## config.mk

```make
export PLATFORM = ihp-sg13g2
export DESIGN_NAME = fetch_controller_flat
export DESIGN_NICKNAME = d
export VERILOG_FILES = /design/src/rtl/fetch_pkg.sv /design/src/rtl/fetch_if.sv /design/src/rtl/fetch_next_pc.sv /design/src/rtl/fetch_controller.sv /design/src/flat_wrapper.sv
export SDC_FILE = /design/constraint.sdc
export NUM_CORES = 1
export LEC_CHECK = 0
export BUFFER_PORTS_ARGS = -buffer_cell sg13g2_buf_2
export CORE_MARGIN = 25
export CORE_UTILIZATION = 49
export DETAILED_ROUTE_END_ITERATION = 12
export HOLD_SLACK_MARGIN = 0.03
export PLACE_DENSITY = 0.8
export SYNTH_ARGS = -nofsm -noshare
export SYNTH_HDL_FRONTEND = slang
export SYNTH_SLANG_ARGS = --single-unit
export TNS_END_PERCENT = 1
```

## constraint.sdc

```tcl
create_clock -name clk -period 1.3 [get_ports clk]
set_clock_uncertainty 0.2 [all_clocks]
set_input_delay 0.39 -clock clk [delete_from_list [all_inputs] [get_ports clk]]
set_output_delay 0.39 -clock clk [all_outputs]
set_load 0.01 [all_outputs]
```

## src/rtl/fetch_pkg.sv

```systemverilog
// Shared types and constants for the instruction-fetch controller.
// The optional FETCH_PERF_CNT_EN build uses sat_inc16 for its counters.
package fetch_pkg;

   localparam int FETCH_PC_W    = 8;
   localparam int FETCH_INSTR_W = 16;
   localparam int FETCH_PC_STEP = 4;

   // Value loaded into the IF/ID instruction register whenever its entry is squashed.
   localparam logic [FETCH_INSTR_W-1:0] NOP_INSTR = 16'h0000;

   typedef enum logic [1:0] {
      BOOT = 2'd0,
      RUN  = 2'd1,
      HALT = 2'd2
   } fetch_state_t;

   // The action chosen for this cycle, in priority order: branch, hold, halt, jump, sequential fetch.
   typedef enum logic [2:0] {
      SEL_HOLD = 3'd0,
      SEL_SEQ  = 3'd1,
      SEL_JMP  = 3'd2,
      SEL_BR   = 3'd3,
      SEL_HALT = 3'd4
   } fetch_sel_t;

   function automatic logic [15:0] sat_inc16(input logic [15:0] v);
      return (v == 16'hFFFF) ? v : v + 16'd1;
   endfunction

endpackage

```

## src/rtl/fetch_if.sv

```systemverilog
// Signal bundle between the fetch controller (master) and the surrounding pipeline and ROM (slave).
// The counter signals exist only when FETCH_PERF_CNT_EN is defined.
interface fetch_if import fetch_pkg::*; #(
   parameter int PC_W    = FETCH_PC_W,
   parameter int INSTR_W = FETCH_INSTR_W
);
   // instr_valid marks instr/instr_pc as a live IF/ID entry. stall acts as
   // not-ready from decode: while it is high the entry and pc are held unchanged.
   logic [INSTR_W-1:0] rdata;
   logic               stall;
   logic               jmp;
   logic [PC_W-1:0]    jmp_target;
   logic               br_taken;
   logic [PC_W-1:0]    br_target;
   logic               halt;
   logic               resume;
   logic [PC_W-1:0]    pc;
   logic [INSTR_W-1:0] instr;
   logic [PC_W-1:0]    instr_pc;
   logic               instr_valid;
   logic               flush_ex;
   logic               halted;
`ifdef FETCH_PERF_CNT_EN
   logic [15:0]        stall_cnt;
   logic [15:0]        redirect_cnt;
`endif

   modport master (
      input  rdata, stall, jmp, jmp_target, br_taken, br_target, halt, resume,
      output pc, instr, instr_pc, instr_valid, flush_ex, halted
`ifdef FETCH_PERF_CNT_EN
      , output stall_cnt, redirect_cnt
`endif
   );

   modport slave (
      output rdata, stall, jmp, jmp_target, br_taken, br_target, halt, resume,
      input  pc, instr, instr_pc, instr_valid, flush_ex, halted
`ifdef FETCH_PERF_CNT_EN
      , input stall_cnt, redirect_cnt
`endif
   );

endinterface

```

## src/rtl/fetch_next_pc.sv

```systemverilog
// Combinational priority mux: picks the next PC, the per-cycle action and the ID/EX flush
// from the controller state and the pipeline event inputs.
module fetch_next_pc import fetch_pkg::*; #(
   parameter int PC_W    = FETCH_PC_W,
   parameter int PC_STEP = FETCH_PC_STEP
) (
   input  fetch_state_t    state,
   input  logic [PC_W-1:0] pc,
   input  logic            instr_valid,
   input  logic            stall,
   input  logic            jmp,
   input  logic [PC_W-1:0] jmp_target,
   input  logic            br_taken,
   input  logic [PC_W-1:0] br_target,
   input  logic            halt,
   output logic [PC_W-1:0] pc_next,
   output fetch_sel_t      sel,
   output logic            flush_ex
);

   always_comb begin
      pc_next  = pc;
      sel      = SEL_HOLD;
      flush_ex = 1'b0;
      if (state == RUN) begin
         // A resolved branch beats everything: the decode-stage event belongs to a wrong-path instruction.
         if (br_taken) begin
            pc_next  = br_target;
            sel      = SEL_BR;
            flush_ex = 1'b1;
         end else if (stall) begin
            sel = SEL_HOLD;
         end else if (halt && instr_valid) begin
            sel = SEL_HALT;
         end else if (jmp && instr_valid) begin
            pc_next = jmp_target;
            sel     = SEL_JMP;
         end else begin
            pc_next = pc + PC_W'(PC_STEP);
            sel     = SEL_SEQ;
         end
      end
   end

endmodule

```

## src/rtl/fetch_controller.sv

```systemverilog
// Instruction-fetch sequencer: PC register, BOOT/RUN/HALT FSM and the IF/ID register.
// Optional FETCH_PERF_CNT_EN adds saturating stall and redirect counters.
module fetch_controller import fetch_pkg::*; #(
   parameter int PC_W     = FETCH_PC_W,
   parameter int INSTR_W  = FETCH_INSTR_W,
   parameter int PC_STEP  = FETCH_PC_STEP,
   parameter int RESET_PC = 0
) (
   input  logic         clk,
   input  logic         reset,
   fetch_if.master      bus,
   output fetch_state_t dbg_state
);

   fetch_state_t       state;
   fetch_state_t       state_next;
   fetch_sel_t         sel;
   logic [PC_W-1:0]    pc;
   logic [PC_W-1:0]    pc_next;
   logic [PC_W-1:0]    instr_pc;
   logic [INSTR_W-1:0] instr;
   logic               instr_valid;
   logic               flush_ex;

   fetch_next_pc #(
      .PC_W    (PC_W),
      .PC_STEP (PC_STEP)
   ) u_next_pc (
      .state       (state),
      .pc          (pc),
      .instr_valid (instr_valid),
      .stall       (bus.stall),
      .jmp         (bus.jmp),
      .jmp_target  (bus.jmp_target),
      .br_taken    (bus.br_taken),
      .br_target   (bus.br_target),
      .halt        (bus.halt),
      .pc_next     (pc_next),
      .sel         (sel),
      .flush_ex    (flush_ex)
   );

   always_comb begin
      state_next = state;
      case (state)
         BOOT:    state_next = RUN;
         RUN:     if (sel == SEL_HALT) state_next = HALT;
         HALT:    if (bus.resume) state_next = RUN;
         default: state_next = BOOT;
      endcase
   end

   always_ff @(posedge clk) begin
      if (!reset) begin
         state       <= BOOT;
         pc          <= PC_W'(RESET_PC);
         instr       <= '0;
         instr_pc    <= '0;
         instr_valid <= 1'b0;
      end else begin
         state <= state_next;
         pc    <= pc_next;
         case (sel)
            SEL_SEQ: begin
               instr       <= bus.rdata;
               instr_pc    <= pc;
               instr_valid <= 1'b1;
            end
            // Squash: instr_pc is left as-is, only the entry's validity and payload are cleared.
            SEL_JMP, SEL_BR, SEL_HALT: begin
               instr       <= INSTR_W'(NOP_INSTR);
               instr_valid <= 1'b0;
            end
            default: ;
         endcase
      end
   end

`ifdef FETCH_PERF_CNT_EN
   logic [15:0] stall_cnt;
   logic [15:0] redirect_cnt;

   always_ff @(posedge clk) begin
      if (!reset) begin
         stall_cnt    <= '0;
         redirect_cnt <= '0;
      end else begin
         if (state == RUN && bus.stall && !bus.br_taken) stall_cnt <= sat_inc16(stall_cnt);
         if (sel == SEL_BR || sel == SEL_JMP) redirect_cnt <= sat_inc16(redirect_cnt);
      end
   end

   assign bus.stall_cnt    = stall_cnt;
   assign bus.redirect_cnt = redirect_cnt;
`endif

   assign bus.pc          = pc;
   assign bus.instr       = instr;
   assign bus.instr_pc    = instr_pc;
   assign bus.instr_valid = instr_valid;
   assign bus.flush_ex    = flush_ex;
   assign bus.halted      = (state == HALT);
   assign dbg_state       = state;

endmodule

```

## src/flat_wrapper.sv

```systemverilog
// flat-port wrapper written by rule: the top's interface ports become plain ports
module fetch_controller_flat import fetch_pkg::*;
#(
   parameter int PC_W     = FETCH_PC_W,
   parameter int INSTR_W  = FETCH_INSTR_W,
   parameter int PC_STEP  = FETCH_PC_STEP,
   parameter int RESET_PC = 0
)
  (clk, reset, dbg_state, bus_rdata, bus_stall, bus_jmp, bus_jmp_target, bus_br_taken, bus_br_target, bus_halt, bus_resume, bus_pc, bus_instr, bus_instr_pc, bus_instr_valid, bus_flush_ex, bus_halted);
  fetch_if #(.PC_W(PC_W), .INSTR_W(INSTR_W)) bus_i ();
  input  logic clk;
  input  logic reset;
  output fetch_state_t dbg_state;
  input wire logic [$bits(bus_i.rdata)-1:0] bus_rdata;
  input wire logic [$bits(bus_i.stall)-1:0] bus_stall;
  input wire logic [$bits(bus_i.jmp)-1:0] bus_jmp;
  input wire logic [$bits(bus_i.jmp_target)-1:0] bus_jmp_target;
  input wire logic [$bits(bus_i.br_taken)-1:0] bus_br_taken;
  input wire logic [$bits(bus_i.br_target)-1:0] bus_br_target;
  input wire logic [$bits(bus_i.halt)-1:0] bus_halt;
  input wire logic [$bits(bus_i.resume)-1:0] bus_resume;
  output wire logic [$bits(bus_i.pc)-1:0] bus_pc;
  output wire logic [$bits(bus_i.instr)-1:0] bus_instr;
  output wire logic [$bits(bus_i.instr_pc)-1:0] bus_instr_pc;
  output wire logic [$bits(bus_i.instr_valid)-1:0] bus_instr_valid;
  output wire logic [$bits(bus_i.flush_ex)-1:0] bus_flush_ex;
  output wire logic [$bits(bus_i.halted)-1:0] bus_halted;
  assign bus_i.rdata = bus_rdata;
  assign bus_i.stall = bus_stall;
  assign bus_i.jmp = bus_jmp;
  assign bus_i.jmp_target = bus_jmp_target;
  assign bus_i.br_taken = bus_br_taken;
  assign bus_i.br_target = bus_br_target;
  assign bus_i.halt = bus_halt;
  assign bus_i.resume = bus_resume;
  assign bus_pc = bus_i.pc;
  assign bus_instr = bus_i.instr;
  assign bus_instr_pc = bus_i.instr_pc;
  assign bus_instr_valid = bus_i.instr_valid;
  assign bus_flush_ex = bus_i.flush_ex;
  assign bus_halted = bus_i.halted;
  fetch_controller #(.PC_W(PC_W), .INSTR_W(INSTR_W), .PC_STEP(PC_STEP), .RESET_PC(RESET_PC)) u_core (.clk(clk), .reset(reset), .bus(bus_i), .dbg_state(dbg_state));
endmodule
```

## ihp-sg13g2_excerpts/config.mk

```make
# Some lines of ihp-sg13g2/config.mk
# A value set with ?= is a default, which the design's own settings replace.
export DONT_USE_CELLS += \
sg13g2_lgcp_1 \
sg13g2_sighold \
sg13g2_slgcp_1 \
sg13g2_dfrbp_2
export IO_PLACER_V ?= Metal2
export IO_PLACER_H ?= Metal3
export CORE_MARGIN ?= 17.5
export PLACE_DENSITY ?= 0.65
export MIN_ROUTING_LAYER    ?= Metal2
export MAX_ROUTING_LAYER    ?= Metal5
```

## ihp-sg13g2_excerpts/tech.lef

```lef
# Some lines of ihp-sg13g2/lef/sg13g2_tech.lef
LAYER Metal1
  TYPE ROUTING ;
  DIRECTION HORIZONTAL ;
  PITCH 0.42 ;
  WIDTH 0.16 ;
END Metal1
LAYER Metal2
  TYPE ROUTING ;
  DIRECTION VERTICAL ;
  PITCH 0.48 ;
  WIDTH 0.20 ;
END Metal2
LAYER Metal3
  TYPE ROUTING ;
  DIRECTION HORIZONTAL ;
  PITCH 0.42 ;
  WIDTH 0.20 ;
END Metal3
LAYER Metal4
  TYPE ROUTING ;
  DIRECTION VERTICAL ;
  PITCH 0.48 ;
  WIDTH 0.20 ;
END Metal4
LAYER Metal5
  TYPE ROUTING ;
  DIRECTION HORIZONTAL ;
  PITCH 0.42 ;
  WIDTH 0.20 ;
END Metal5
# Some lines of ihp-sg13g2/lef/sg13g2_stdcell.lef
SITE CoreSite
  CLASS CORE ;
  SIZE 0.48 BY 3.78 ;
END CoreSite
```

## ihp-sg13g2_excerpts/setRC.tcl

```tcl
# Some lines of ihp-sg13g2/setRC.tcl
# Resistance in kohm and capacitance in pF, per um of wire. Final timing uses extracted values instead.
set_layer_rc -layer Metal2 -resistance 2.53519E-03 -capacitance 1.69121E-04
set_layer_rc -layer Metal3 -resistance 1.54329E-03 -capacitance 1.82832E-04
set_layer_rc -layer Metal4 -resistance 6.31424E-04 -capacitance 1.66454E-04
set_layer_rc -layer Metal5 -resistance 6.84051E-04 -capacitance 8.57431E-05
set_wire_rc -signal -resistance 2.07259E-03 -capacitance 1.73072E-04
set_wire_rc -clock -resistance 2.48603E-03 -capacitance 1.44812E-04
```

## ihp-sg13g2_excerpts/cells.lib

```liberty
/* An excerpt, not the whole library; the values are those that the flow read. Cells: for some kinds
   of gate, the type with the most total area after synthesis of the first run. It also covers part
   of the worst setup path after layout of the first run. Delay tables are given for some arcs of
   that path. Further tables are examples, with their first few index points only. Other cells,
   attributes and tables are omitted. */
/* ihp-sg13g2/lib/sg13g2_stdcell_typ_1p20V_25C.lib */
library (sg13g2_stdcell_typ_1p20V_25C) {
  delay_model : table_lookup;
  capacitive_load_unit (1,pf);
  leakage_power_unit : "1pW";
  time_unit : "1ns";
  voltage_unit : "1V";
  nom_temperature : 25;
  nom_voltage : 1.2;
  operating_conditions (sg13g2_stdcell_typ_1p20V_25C) {
    process : 1;
    temperature : 25;
    voltage : 1.2;
  }
  power_lut_template (POWER_7x7ds1) {
    variable_1 : input_transition_time;
    variable_2 : total_output_net_capacitance;
  }
  lu_table_template (TIMING_DELAY_7x7ds1) {
    variable_1 : input_net_transition;
    variable_2 : total_output_net_capacitance;
  }
  power_lut_template (passive_POWER_7x1ds1) {
    variable_1 : input_transition_time;
  }
  cell (sg13g2_a22oi_1) {
    area : 10.8486;
    cell_leakage_power : 138.865;
    pin (Y) {
      direction : "output";
      function : "!((A1*A2)+(B1*B2))";
      internal_power () {
        related_pin : "B2";
        rise_power (POWER_7x7ds1) {
          index_1 ("0.0186, 0.0966");
          index_2 ("0.001, 0.0234");
          values ( \
            "0.00281697, 0.00308297", \
            "0.0025287, 0.00283682" \
          );
        }
      }
    }
    pin (A1) {
      direction : "input";
      capacitance : 0.00310361;
      rise_capacitance : 0.00308057;
      fall_capacitance : 0.00312665;
    }
    pin (A2) {
      direction : "input";
      capacitance : 0.00309569;
      rise_capacitance : 0.00314706;
      fall_capacitance : 0.00304433;
    }
    pin (B1) {
      direction : "input";
      capacitance : 0.00303787;
      rise_capacitance : 0.00317505;
      fall_capacitance : 0.0029007;
    }
    pin (B2) {
      direction : "input";
      capacitance : 0.00301539;
      rise_capacitance : 0.00307879;
      fall_capacitance : 0.002952;
    }
  }
  cell (sg13g2_buf_2) {
    area : 9.072;
    pin (X) {
      direction : "output";
      function : "A";
      timing () {
        related_pin : "A";
        timing_sense : positive_unate;
        timing_type : combinational;
        cell_rise (TIMING_DELAY_7x7ds1) {
          index_1 ("0.0186, 0.0966, 0.174, 0.3294, 0.6408, 1.263, 2.5074");
          index_2 ("0.001, 0.0468, 0.078, 0.1296, 0.216, 0.36, 0.6");
          values ( \
            "0.0560683, 0.126202, 0.169967, 0.241918, 0.362315, 0.562233, 0.895548", \
            "0.0935084, 0.164723, 0.20844, 0.280341, 0.400506, 0.601202, 0.934418", \
            "0.117733, 0.190429, 0.234213, 0.306203, 0.42641, 0.626761, 0.960431", \
            "0.152792, 0.229717, 0.272788, 0.344359, 0.46425, 0.664215, 0.997503", \
            "0.200937, 0.287749, 0.330368, 0.401223, 0.520785, 0.719891, 1.05289", \
            "0.26609, 0.368462, 0.411913, 0.48229, 0.601108, 0.800279, 1.13212", \
            "0.354724, 0.48041, 0.528316, 0.600564, 0.719995, 0.917843, 1.24889" \
          );
        }
      }
    }
    pin (A) {
      direction : "input";
      capacitance : 0.00261926;
      rise_capacitance : 0.002663;
      fall_capacitance : 0.00257552;
    }
  }
  cell (sg13g2_dfrbpq_1) {
    area : 48.9888;
    cell_leakage_power : 510.516;
    pin (Q) {
      direction : "output";
      function : "IQ";
    }
    pin (CLK) {
      direction : "input";
      capacitance : 0.00276968;
      rise_capacitance : 0.00296935;
      fall_capacitance : 0.00253673;
      internal_power () {
        rise_power (passive_POWER_7x1ds1) {
          index_1 ("0.0186, 0.0966, 0.174");
          values ( \
            "0.0110468, 0.0106605, 0.0106869" \
          );
        }
      }
    }
    pin (D) {
      direction : "input";
      capacitance : 0.00141962;
      rise_capacitance : 0.00140953;
      fall_capacitance : 0.00142972;
    }
    pin (RESET_B) {
      direction : "input";
      capacitance : 0.00508666;
      rise_capacitance : 0.00509659;
      fall_capacitance : 0.00507838;
    }
    ff (IQ,IQN) {
      clear : "RESET_B'";
      clocked_on : "CLK";
      next_state : "D";
    }
  }
  cell (sg13g2_nand2b_2) {
    area : 14.5152;
    pin (Y) {
      direction : "output";
      function : "!(!A_N*B)";
      timing () {
        related_pin : "A_N";
        timing_sense : positive_unate;
        timing_type : combinational;
        cell_fall (TIMING_DELAY_7x7ds1) {
          index_1 ("0.0186, 0.0966, 0.174, 0.3294, 0.6408, 1.263, 2.5074");
          index_2 ("0.001, 0.0468, 0.078, 0.1296, 0.216, 0.36, 0.6");
          values ( \
            "0.0842136, 0.188233, 0.254974, 0.364938, 0.548765, 0.855287, 1.36588", \
            "0.122387, 0.226631, 0.293458, 0.40356, 0.587554, 0.894106, 1.40512", \
            "0.148539, 0.254066, 0.320917, 0.431082, 0.615266, 0.92166, 1.43262", \
            "0.18721, 0.295218, 0.362141, 0.472347, 0.656424, 0.963047, 1.47398", \
            "0.240283, 0.354225, 0.421262, 0.53126, 0.715459, 1.02227, 1.53309", \
            "0.305728, 0.43165, 0.497936, 0.608675, 0.79228, 1.09934, 1.60973", \
            "0.386684, 0.53154, 0.601177, 0.71073, 0.894434, 1.20021, 1.71059" \
          );
        }
      }
    }
    pin (A_N) {
      direction : "input";
      capacitance : 0.00219968;
      rise_capacitance : 0.00223209;
      fall_capacitance : 0.00216728;
    }
    pin (B) {
      direction : "input";
      capacitance : 0.00561566;
      rise_capacitance : 0.00570838;
      fall_capacitance : 0.00552294;
    }
  }
  cell (sg13g2_nor2_1) {
    area : 7.2576;
    cell_leakage_power : 82.9235;
    pin (Y) {
      direction : "output";
      function : "!(A+B)";
    }
    pin (A) {
      direction : "input";
      capacitance : 0.00304068;
      rise_capacitance : 0.00301218;
      fall_capacitance : 0.00306918;
    }
    pin (B) {
      direction : "input";
      capacitance : 0.00291906;
      rise_capacitance : 0.00299277;
      fall_capacitance : 0.00284534;
    }
  }
}
```

Cells and area after synthesis of the first run, for the excerpt's cell types
Cells by type: dfrbpq_1 (number 35, total area 1714.6 sq um); a22oi_1 (number 19, total area 206.1 sq um); nor2_1 (number 20, total area 145.2 sq um); other types (28) (number 107, total area 1184.8 sq um); all cells (number 181, total area 3250.7 sq um).

Slew, load and delay along the final worst setup path of the first run
With extracted wires. A load is pins plus wire; the timer also models wire resistance, so a delay can differ from the table's value at that load.

Path kind: reg-to-output. Launch clock arrival: 0.2188 ns.

Arc by arc: dfrbpq_2 (arc CLK->Q, edge in and out rise->fall, wire delay to the input 0.0000 ns, slew at the input 0.0396 ns, load 0.0199 pF, arc delay 0.2025 ns); nand2b_2 (arc A_N->Y, edge in and out fall->fall, wire delay to the input 0.0002 ns, slew at the input 0.0431 ns, load 0.0104 pF, arc delay 0.1175 ns); nor2_2 (arc B->Y, edge in and out fall->rise, wire delay to the input 0.0001 ns, slew at the input 0.0482 ns, load 0.0102 pF, arc delay 0.0690 ns); buf_2 (arc A->X, edge in and out rise->rise, wire delay to the input 0.0001 ns, slew at the input 0.0621 ns, load 0.0143 pF, arc delay 0.0975 ns).

Arrival time: 0.7059 ns. Data required time: 0.7100 ns. Setup slack: 0.0041 ns.

==> impl_metrics.py, run 1 <==
metrics = {
    "status": {
        "run_status": "complete, no violations",
    },
    "pwr": {
        "p_per_area_mw_per_mm2": 508.8,
        "worst_ir_drop_on_vdd_mv": 4.777,
        "total_leakage_power_nw": 139.2,
    },
    "global_routing": {
        "vias_in_the_first_global_route": 1761,
        "wire_length_of_the_first_global_routing_pass_mm": 12.00,
        "maximum_number_of_pins_on_one_net_before_global_route_repair": 9,
        "initial_antenna_violation_count": 0,
        "globalRoute.totalOverflow": 0,
        "grt_util_all_layers_pct": 6.289,
    },
    "synth": {
        "synth_simple_gate_area_share_pct": 18.25,
        "synth_compound_area_share_pct": 18.73,
        "yosys.area.top_type": "sg13g2_dfrbpq_1",
        "top_flip_flop_cell_by_instance_count_after_synthesis": "sg13g2_dfrbpq_1",
        "yosysWarnings": 1,
        "seq_area_frac_synth_pct": 52.75,
        "netlist_top_cells_area": "sg13g2_dfrbpq_1 (53%), sg13g2_a22oi_1 (6.3%), sg13g2_a21oi_1 (5.6%)",
        "synth_comb_area_leader": "compound AO/OA/AOI/OAI gates",
        "synthesis.instances": 181,
        "synth_seq_cells": 35,
        "post_synth_mux_area_share_pct": 0.5582,
        "synth_top_area_share_pct": 52.75,
        "yosys.area_share.xor_xnor_pct": 1.340,
        "avgSynthCellArea_um2": 17.96,
        "yosysUniqueCellTypes": 31,
        "post_synth_instance_area_mm2": 0.003251,
    },
    "critical_path": {
        "critical_path.cell_chain": "nand2b_2, nor2_2, buf_2",
        "worst_setup_path_start_kind": "flip-flop",
        "critical_path.slowest_cell": "sg13g2_dfrbpq_2",
        "timing.critical_path.required_ns": 0.71,
        "cp_top_family": "flip-flops",
        "timing.critical_path.to_type": "output pin",
        "buffering_stage_count_on_the_worst_path_with_inverters_included": 1,
        "timing.setup.critical_path_class": "reg -> out",
        "crit_path_max_fanout": 5,
        "worst_path_largest_cell_delay_ns": 0.20,
        "worstPathArrival_ns": 0.71,
    },
    "die": {
        "die_width_um": 131.5,
        "design.portCount": 76,
        "tapcell.inserted": 0,
        "area_of_the_die_mm2": 0.01728,
        "core_area_mm2": 0.006401,
        "floorplan.initialDensity_pct": 50.79,
        "core_rows": 21,
        "chipHeight_um": 131.5,
    },
    "clocking": {
        "tritoncts_clock_tree": "built",
        "clock_path_buffers": 2,
        "clkLatencyLatePin_ns": 0.22,
        "cts_made_buffers": 9,
        "cts_sinks": 35,
        "cts_htree_levels": 3,
        "post_cts_clock_slew_at_the_launch_and_capture_registers_of_the_worst_setup_and_hold_paths_ns": 0.04,
        "root_driver": "sg13g2_buf_4",
    },
    "route": {
        "antenna_left": 0,
        "dr.max_layer_used": "Metal4",
        "drtIter0Drc": 128,
        "remaining_drc_errors": 0,
        "routed_wirelength_mm": 7.761,
        "drt-metal2-wl_mm": 4.812,
        "route.detailed.vias_per_inst": 5.133,
        "detailroute.via_count": 1694,
        "wire_per_inst_um": 23.52,
        "routed-wl-metal3_mm": 2.839,
        "metal4_length_um": 109,
        "drt_pre_antenna_iters": 4,
    },
    "timing": {
        "fanout_violations": 0,
        "timing.final.crit_share_pct": 99.68,
        "max-slew-margin-rel_pct": 92.53,
        "hold_viol": 0,
        "fmaxAchievable_mhz": 771.7,
        "rsz0062_at_grt": "true",
        "worst_slew_pin_slew_ns": 0.1872,
        "final-setup-viol-count": 0,
        "max_transition_viols_final": 0,
        "final.min_clock_period_ns": 1.296,
        "final.setup.worst_slack_ns": 0.004108,
    },
    "finish": {
        "final_layout_size_suffix_gt1_share_pct": 33.33,
        "antennaDiodeCount": 0,
        "fillerInstances": 356,
        "final_core_utilization_pct": 70.04,
        "area_occupied_by_multi_input_gates_mm2": 0.001276,
        "final_net_count": 366,
        "area.sequential_mm2": 0.001722,
        "area_growth_syn_to_layout_pct": 37.89,
    },
    "job": {
        "count_of_max_cap_constraint_violations": 0,
    },
    "place": {
        "port_buffers": 75,
        "place_congestion": 0.5014,
        "dp_worst_setup_slack_ns": -0.2711,
        "detailed_place_hpwl_mm": 6.588,
    },
    "worst_hold_path": {
        "min-delay-path-class": "reg -> reg",
    },
}
==> state kept, by name (all words and copies together), names as in the netlist <==
register	flops
u_core.bus.instr	16
u_core.bus.instr_pc	8
u_core.bus.instr_valid	1
u_core.bus.pc	8
u_core.dbg_state	2
==> tightest hold or removal path: stages, from the launching register on <==
cell and delay, ns:
sg13g2_dfrbpq_1 0.18, sg13g2_nand2b_1 0.04, sg13g2_a21oi_1 0.05
==> cells by family (layout without fill, tap and decap cells) <==
family / after synthesis / in the layout
flip-flops: 35 / 35
multiplexers: 1 / 1
buffers and inverters: 15 / 130
XOR/XNOR: 3 / 3
other: 1 / 35
AO/OA/AOI/OAI: 59 / 59
AND/OR/NAND/NOR: 67 / 67
==> repair_timing <==
item | CTS | global route
gates resized for setup | 5 | 6
hold buffers | 0 | 0
pin swaps | 0 | 1
setup buffers | 3 | 1
setup endpoints to repair | 9 | 21
==> power by group <==
| group | total (mW) | internal [mW] | switching (mW) |
|---|---|---|---|
| clock | 0.514 | 0.265 | 0.249 |
| sequential | 1.52 | 1.50 | 0.0200 |
| combinational | 0.244 | 0.122 | 0.123 |
==> area by class of cell <==
class	count	area share, %
Tie cell	35	5.666
Timing Repair Buffer	111	23.31
Multi-Input combinational cell	130	28.45
Inverter	5	0.6475
Sequential cell	35	38.41
Clock inverter	5	0.6070
Clock buffer	9	2.914
==> cell usage in the layout, fill, tap and decap left out, types with 2 or more instances in the layout <==
master and instances:
sg13g2_a21o_1 4, sg13g2_a21oi_1 20, sg13g2_a21oi_2 2, sg13g2_a221oi_1 2, sg13g2_a22oi_1 19, sg13g2_and2_1 2, sg13g2_and3_1 3, sg13g2_and4_1 3
sg13g2_buf_1 22, sg13g2_buf_2 83, sg13g2_buf_4 10, sg13g2_buf_8 5, sg13g2_dfrbpq_1 31, sg13g2_dfrbpq_2 4, sg13g2_inv_1 9, sg13g2_nand2_1 11
sg13g2_nand2b_1 13, sg13g2_nand4_1 2, sg13g2_nor2_1 19, sg13g2_nor2b_1 3, sg13g2_nor3_1 3, sg13g2_o21ai_1 11, sg13g2_tiehi 35, sg13g2_xnor2_1 2
==> layer usage <==
metal	up-vias	GRT usage [%]
Metal1	936	-
Metal2	734	18.20
Metal3	24	8.159
Metal4	0	0
Metal5	-	0
==> worst paths after layout <==
| check | to | depth (start not counted) | start | slack (ns) |
|---|---|---|---|---|
| setup / recovery | bus_flush_ex | 3 | u_core.dbg_state[1]$_SDFFE_PN0P_ | 0.004 |
| hold / removal | u_core.bus.instr_pc[3]$_SDFFE_PN0P_ | 2 | u_core.bus.instr_pc[3]$_SDFFE_PN0P_ | 0.10 |
| setup reg to reg | u_core.bus.instr[8]$_SDFFE_PN0P_ | 7 | u_core.dbg_state[1]$_SDFFE_PN0P_ | 0.09 |
| hold reg to reg | u_core.bus.instr_pc[3]$_SDFFE_PN0P_ | 2 | u_core.bus.instr_pc[3]$_SDFFE_PN0P_ | 0.10 |
==> cell usage after synthesis, types with 2 or more instances <==
cell             instances
sg13g2_buf_16            3
sg13g2_dfrbpq_1         35
sg13g2_nor2_1           20
sg13g2_inv_1             4
sg13g2_a22oi_1          19
sg13g2_buf_8             3
sg13g2_nand2b_1         14
sg13g2_nor2b_1           3
sg13g2_a21oi_2           2
sg13g2_and2_1            2
sg13g2_nand4_1           2
sg13g2_nor3_1            3
sg13g2_and3_1            3
sg13g2_o21ai_1          11
sg13g2_buf_1             4
sg13g2_and4_1            3
sg13g2_nand2_1          11
sg13g2_a21o_1            5
sg13g2_a21oi_1          20
sg13g2_a221oi_1          2
sg13g2_xnor2_1           2
==> metrics by stage <==
step | instance area, um2 | hold slack [ns] | power, mW | instances | setup TNS, ns
2_1_floorplan | 3498 | 0.1044 | 1.665 | 215 | 0
3_5_place_dp | 4267 | 0.09561 | 1.776 | 312 | -2.964
3_3_place_gp | 4260 | 0.08883 | 1.769 | 311 | -1.204
4_1_cts | 4458 | 0.1074 | 2.294 | 329 | -0.004678
6_report | 4483 | 0.1025 | 2.281 | 330 | 0
5_1_grt | 4483 | 0.1261 | 2.370 | 330 | -0.06874
(Power assumes the default switching activity.)
==> inputs of run 2 (changes only) <==
MAX_ROUTING_LAYER = Metal4   (was unset)
==> impl_metrics.py, run 2 (synthesized netlist as in run 1, its figures left out) <==
metrics = {
    "timing": {
        "max_transition_viols_final": 0,
        "hold_viol": 0,
        "final.min_clock_period_ns": 1.294,
        "max-slew-margin-rel_pct": 92.51,
        "rsz0062_at_grt": "true",
        "timing.final.crit_share_pct": 99.57,
        "fin_worst_hold_slack_ns": 0.1033,
        "worst_slew_pin_slew_ns": 0.1878,
        "fmaxAchievable_mhz": 772.6,
        "fanout_violations": 0,
        "final-setup-viol-count": 0,
    },
    "route": {
        "route.detailed.vias_per_inst": 5.142,
        "routed_wirelength_mm": 7.773,
        "routed-wl-metal3_mm": 2.860,
        "detailroute.via_count": 1697,
        "drt-metal2-wl_mm": 4.765,
        "drtIter0Drc": 151,
        "drt_pre_antenna_iters": 4,
        "antenna_left": 0,
        "metal4_length_um": 147,
        "wire_per_inst_um": 23.55,
        "dr.max_layer_used": "Metal4",
        "remaining_drc_errors": 0,
    },
    "critical_path": {
        "worstPathArrival_ns": 0.70,
        "timing.setup.critical_path_class": "reg -> out",
        "worst_setup_path_start_kind": "flip-flop",
        "crit_path_max_fanout": 5,
        "timing.critical_path.required_ns": 0.71,
        "timing.critical_path.to_type": "output pin",
    },
    "clocking": {
        "post_cts_clock_slew_at_the_launch_and_capture_registers_of_the_worst_setup_and_hold_paths_ns": 0.04,
        "clock_path_buffers": 2,
        "clkLatencyLatePin_ns": 0.22,
        "root_driver": "sg13g2_buf_4",
        "cts_made_buffers": 9,
        "holdBufCountCts": 0,
        "cts_sinks": 35,
        "cts_htree_levels": 3,
        "tritoncts_clock_tree": "built",
    },
    "global_routing": {
        "grt_util_all_layers_pct": 8.746,
        "initial_antenna_violation_count": 0,
        "maximum_number_of_pins_on_one_net_before_global_route_repair": 9,
        "vias_in_the_first_global_route": 1776,
        "globalRoute.totalOverflow": 0,
        "wire_length_of_the_first_global_routing_pass_mm": 12.04,
    },
    "die": {
        "core_area_mm2": 0.006401,
        "tapcell.inserted": 0,
        "chipHeight_um": 131.5,
        "core_rows": 21,
        "floorplan.initialDensity_pct": 50.79,
        "area_of_the_die_mm2": 0.01728,
        "design.portCount": 76,
        "die_width_um": 131.5,
    },
    "pwr": {
        "worst_ir_drop_on_vdd_mv": 4.777,
        "p_per_area_mw_per_mm2": 509.3,
        "total_leakage_power_nw": 139.2,
        "fin_total_pwr_mw": 2.283,
    },
    "finish": {
        "area_growth_syn_to_layout_pct": 37.89,
        "final_layout_size_suffix_gt1_share_pct": 33.33,
        "largest_registers": "u_core.bus.instr x16, u_core.bus.instr_pc x8, u_core.bus.pc x8",
        "largest_register_ff_count": 16,
        "antennaDiodeCount": 0,
        "top_register": "u_core.bus.instr",
        "final_net_count": 366,
        "fillerInstances": 356,
        "final_common_cell": "sg13g2_buf_2",
        "most-common-layout-cells": "sg13g2_buf_2 (83), sg13g2_tiehi (35), sg13g2_dfrbpq_1 (31), sg13g2_buf_1 (22), sg13g2_a21oi_1 (20)",
        "final_core_utilization_pct": 70.04,
    },
    "status": {
        "run_status": "complete, no violations",
    },
    "job": {
        "count_of_max_cap_constraint_violations": 0,
    },
    "place": {
        "port_buffers": 75,
        "place_congestion": 0.6186,
        "detailed_place_hpwl_mm": 6.588,
    },
    "worst_hold_path": {
        "min-delay-path-class": "reg -> reg",
    },
}
run 2: path summary, 6_finish.rpt:
path / start / end / slack, ns / depth (start not counted)
setup / recovery: u_core.dbg_state[1]$_SDFFE_PN0P_ / bus_flush_ex / 0.006 / 3
hold / removal: u_core.bus.instr_pc[3]$_SDFFE_PN0P_ / u_core.bus.instr_pc[3]$_SDFFE_PN0P_ / 0.10 / 2
hold reg to reg: u_core.bus.instr_pc[3]$_SDFFE_PN0P_ / u_core.bus.instr_pc[3]$_SDFFE_PN0P_ / 0.10 / 2
setup reg to reg: u_core.dbg_state[1]$_SDFFE_PN0P_ / u_core.bus.instr[13]$_SDFFE_PN0P_ / 0.08 / 7
run 2: timing repair:
item                       CTS  global route
gates resized for setup      5             6
pin swaps                    0             1
setup buffers                3             1
setup endpoints to repair    9            21
run 2: power breakdown:
| group | internal [mW] | switching (mW) |
|---|---|---|
| sequential | 1.50 | 0.0202 |
| combinational | 0.122 | 0.123 |
| clock | 0.265 | 0.251 |
| total | 1.89 | 0.394 |
run 2: final cells by class:
type,instances,area (um2),share of cell area [%]
clock inverter,5,27.22,0.6070
inverter,5,29.03,0.6475
timing repair buffer,111,1045,23.31
tie,35,254.0,5.666
multi-input combinational,130,1276,28.45
clock buffer,9,130.6,2.914
sequential,35,1722,38.41
run 2: per-stage QoR:
step / worst slack [ns] / cell area [um2] / TNS [ns] / cells
detailed placement: -0.2711 / 4267 / -2.964 / 312
global route: -0.05485 / 4483 / -0.06916 / 330
CTS: -0.004678 / 4458 / -0.004678 / 329
finish: 0.005637 / 4483 / 0 / 330
floorplan: 0.07867 / 3498 / 0 / 215
global placement: -0.07905 / 4260 / -1.204 / 311
run 2: metal layers:
| metal | global-route usage, % | up-vias |
|---|---|---|
| Metal1 | - | 932 |
| Metal2 | 18.23 | 738 |
| Metal5 | - | - |
| Metal3 | 8.179 | 27 |
| Metal4 | 0 | 0 |
run 2: critical path, stage by stage, from the launching register on:
cell and delay (ns):
sg13g2_dfrbpq_2 0.20, sg13g2_nand2b_2 0.12, sg13g2_nor2_2 0.07, sg13g2_buf_2 0.10
==> inputs of run 3 (changes only) <==
clock period = 1.5 ns   (was 1.3 ns; I/O delays follow)
==> impl_metrics.py, run 3 (synthesized netlist as in run 1, its figures left out) <==
metrics = {
    "die": {
        "floorplan.initialDensity_pct": 50.79,
        "core_area_mm2": 0.006401,
        "area_of_the_die_mm2": 0.01728,
        "tapcell.inserted": 0,
        "chipHeight_um": 131.5,
        "die_width_um": 131.5,
        "core_rows": 21,
        "design.portCount": 76,
    },
    "status": {
        "run_status": "complete, no violations",
    },
    "clocking": {
        "cts_made_buffers": 9,
        "clock_path_buffers": 2,
        "cts_htree_levels": 3,
        "tritoncts_clock_tree": "built",
        "root_driver": "sg13g2_buf_4",
        "clkLatencyLatePin_ns": 0.22,
        "post_cts_clock_slew_at_the_launch_and_capture_registers_of_the_worst_setup_and_hold_paths_ns": 0.04,
        "cts_sinks": 35,
    },
    "finish": {
        "area.sequential_mm2": 0.001715,
        "largest_register_ff_count": 16,
        "fillerInstances": 340,
        "top_register": "u_core.bus.instr",
        "most-common-layout-cells": "sg13g2_buf_2 (80), sg13g2_dfrbpq_1 (35), sg13g2_tiehi (35), sg13g2_nor2_1 (20), sg13g2_a21oi_1 (20)",
        "largest_registers": "u_core.bus.instr x16, u_core.bus.instr_pc x8, u_core.bus.pc x8",
        "final_layout_size_suffix_gt1_share_pct": 31.21,
        "antennaDiodeCount": 0,
        "final_common_cell": "sg13g2_buf_2",
        "area_occupied_by_multi_input_gates_mm2": 0.001270,
        "final_net_count": 350,
        "area_growth_syn_to_layout_pct": 32.03,
        "final_core_utilization_pct": 67.06,
    },
    "timing": {
        "max_transition_viols_final": 0,
        "worst_slew_pin_slew_ns": 0.1918,
        "timing.final.crit_share_pct": 94.45,
        "hold_viol": 0,
        "final-setup-viol-count": 0,
        "setup_tns_ns": 0,
        "max-slew-margin-rel_pct": 92.35,
        "fanout_violations": 0,
        "final.min_clock_period_ns": 1.417,
        "final.setup.worst_slack_ns": 0.08326,
        "fmaxAchievable_mhz": 705.8,
    },
    "worst_hold_path": {
        "min-delay-path-class": "reg -> reg",
        "worstHoldPathCells": 2,
    },
    "route": {
        "drtIter0Drc": 148,
        "antenna_left": 0,
        "drt_pre_antenna_iters": 4,
        "wire_per_inst_um": 24.06,
        "route.detailed.vias_per_inst": 5.140,
        "routed_wirelength_mm": 7.554,
        "remaining_drc_errors": 0,
        "detailroute.via_count": 1614,
    },
    "critical_path": {
        "timing.critical_path.to_type": "output pin",
        "worstPathArrival_ns": 0.77,
        "worst_setup_path_start_kind": "flip-flop",
        "timing.setup.critical_path_class": "reg -> out",
        "cell_count_of_the_worst_reg_to_reg_path": 6,
        "rrSetupSlack_ns": 0.16,
        "timing.critical_path.required_ns": 0.85,
        "crit_path_max_fanout": 5,
    },
    "pwr": {
        "p_per_area_mw_per_mm2": 455.4,
        "worst_ir_drop_on_vdd_mv": 2.985,
        "fin_total_pwr_mw": 1.955,
        "total_leakage_power_nw": 151.7,
    },
    "global_routing": {
        "initial_antenna_violation_count": 0,
        "vias_in_the_first_global_route": 1685,
        "wire_length_of_the_first_global_routing_pass_mm": 11.46,
        "globalRoute.totalOverflow": 0,
        "maximum_number_of_pins_on_one_net_before_global_route_repair": 9,
        "grt_util_all_layers_pct": 8.386,
    },
    "job": {
        "count_of_max_cap_constraint_violations": 0,
    },
    "place": {
        "port_buffers": 75,
        "dp_worst_setup_slack_ns": -0.07904,
        "place_congestion": 0.6154,
        "detailed_place_hpwl_mm": 6.220,
    },
}
## run 3: cell types whose count changed in the layout (fill, tap and decap cells not counted), moves of 3 or more
cell and change:
sg13g2_dfrbpq_2 -4, sg13g2_buf_2 -3, sg13g2_buf_1 -9, sg13g2_dfrbpq_1 +4
sg13g2_buf_8 -3
## run 3: layout make-up
cell class,count,area share [%]
Timing Repair Buffer,95,20.20
Inverter,5,0.6762
Clock buffer,9,3.043
Multi-Input combinational cell,130,29.59
Tie cell,35,5.917
Sequential cell,35,39.94
Clock inverter,5,0.6340
## run 3: layer usage
metal   part of all wire, %  vias up  wire length (um)  GRT usage, %
Metal4                  1.6        0               124             0
Metal2                   62      686              4646         17.25
Metal1                    -      902                 -             -
Metal3                   37       26              2784         8.016
Metal5                    0        -                 0             -
## run 3: where the power goes
group	total [mW]	switching [mW]	internal [mW]
registers	1.32	0.0213	1.30
logic	0.188	0.0978	0.0903
clock network	0.445	0.215	0.229
total	1.95	0.334	1.62
## run 3: what timing repair did
action	in CTS	in global routing
hold buffers	0	0
endpoints found under the setup margin	0	1
resized for setup	0	2
setup buffers	0	2
## run 3: metrics by stage
stage / cell area (um2) / cells / hold slack, ns
final: 4293 / 314 / 0.1040
after global routing: 4293 / 314 / 0.1256
after CTS: 4273 / 312 / 0.1029
after detailed placement: 4115 / 298 / 0.09150
after global placement: 4108 / 297 / 0.08880
after floorplan: 3498 / 215 / 0.1044
## run 3: critical path: stages (launching register included)
cell	delay [ns]
sg13g2_dfrbpq_1	0.21
sg13g2_nand2b_2	0.14
sg13g2_nor2_1	0.09
sg13g2_buf_2	0.11
## run 3: worst paths after layout
| kind | endpoint | from |
|---|---|---|
| worst max-delay path | bus_flush_ex | u_core.dbg_state[1]$_SDFFE_PN0P_ |
| worst min-delay path | u_core.bus.instr_pc[7]$_SDFFE_PN0P_ | u_core.bus.instr_pc[7]$_SDFFE_PN0P_ |
| worst max register to register | u_core.bus.instr_pc[0]$_SDFFE_PN0P_ | u_core.dbg_state[0]$_SDFFE_PN0P_ |
| worst min register to register | u_core.bus.instr_pc[7]$_SDFFE_PN0P_ | u_core.bus.instr_pc[7]$_SDFFE_PN0P_ |
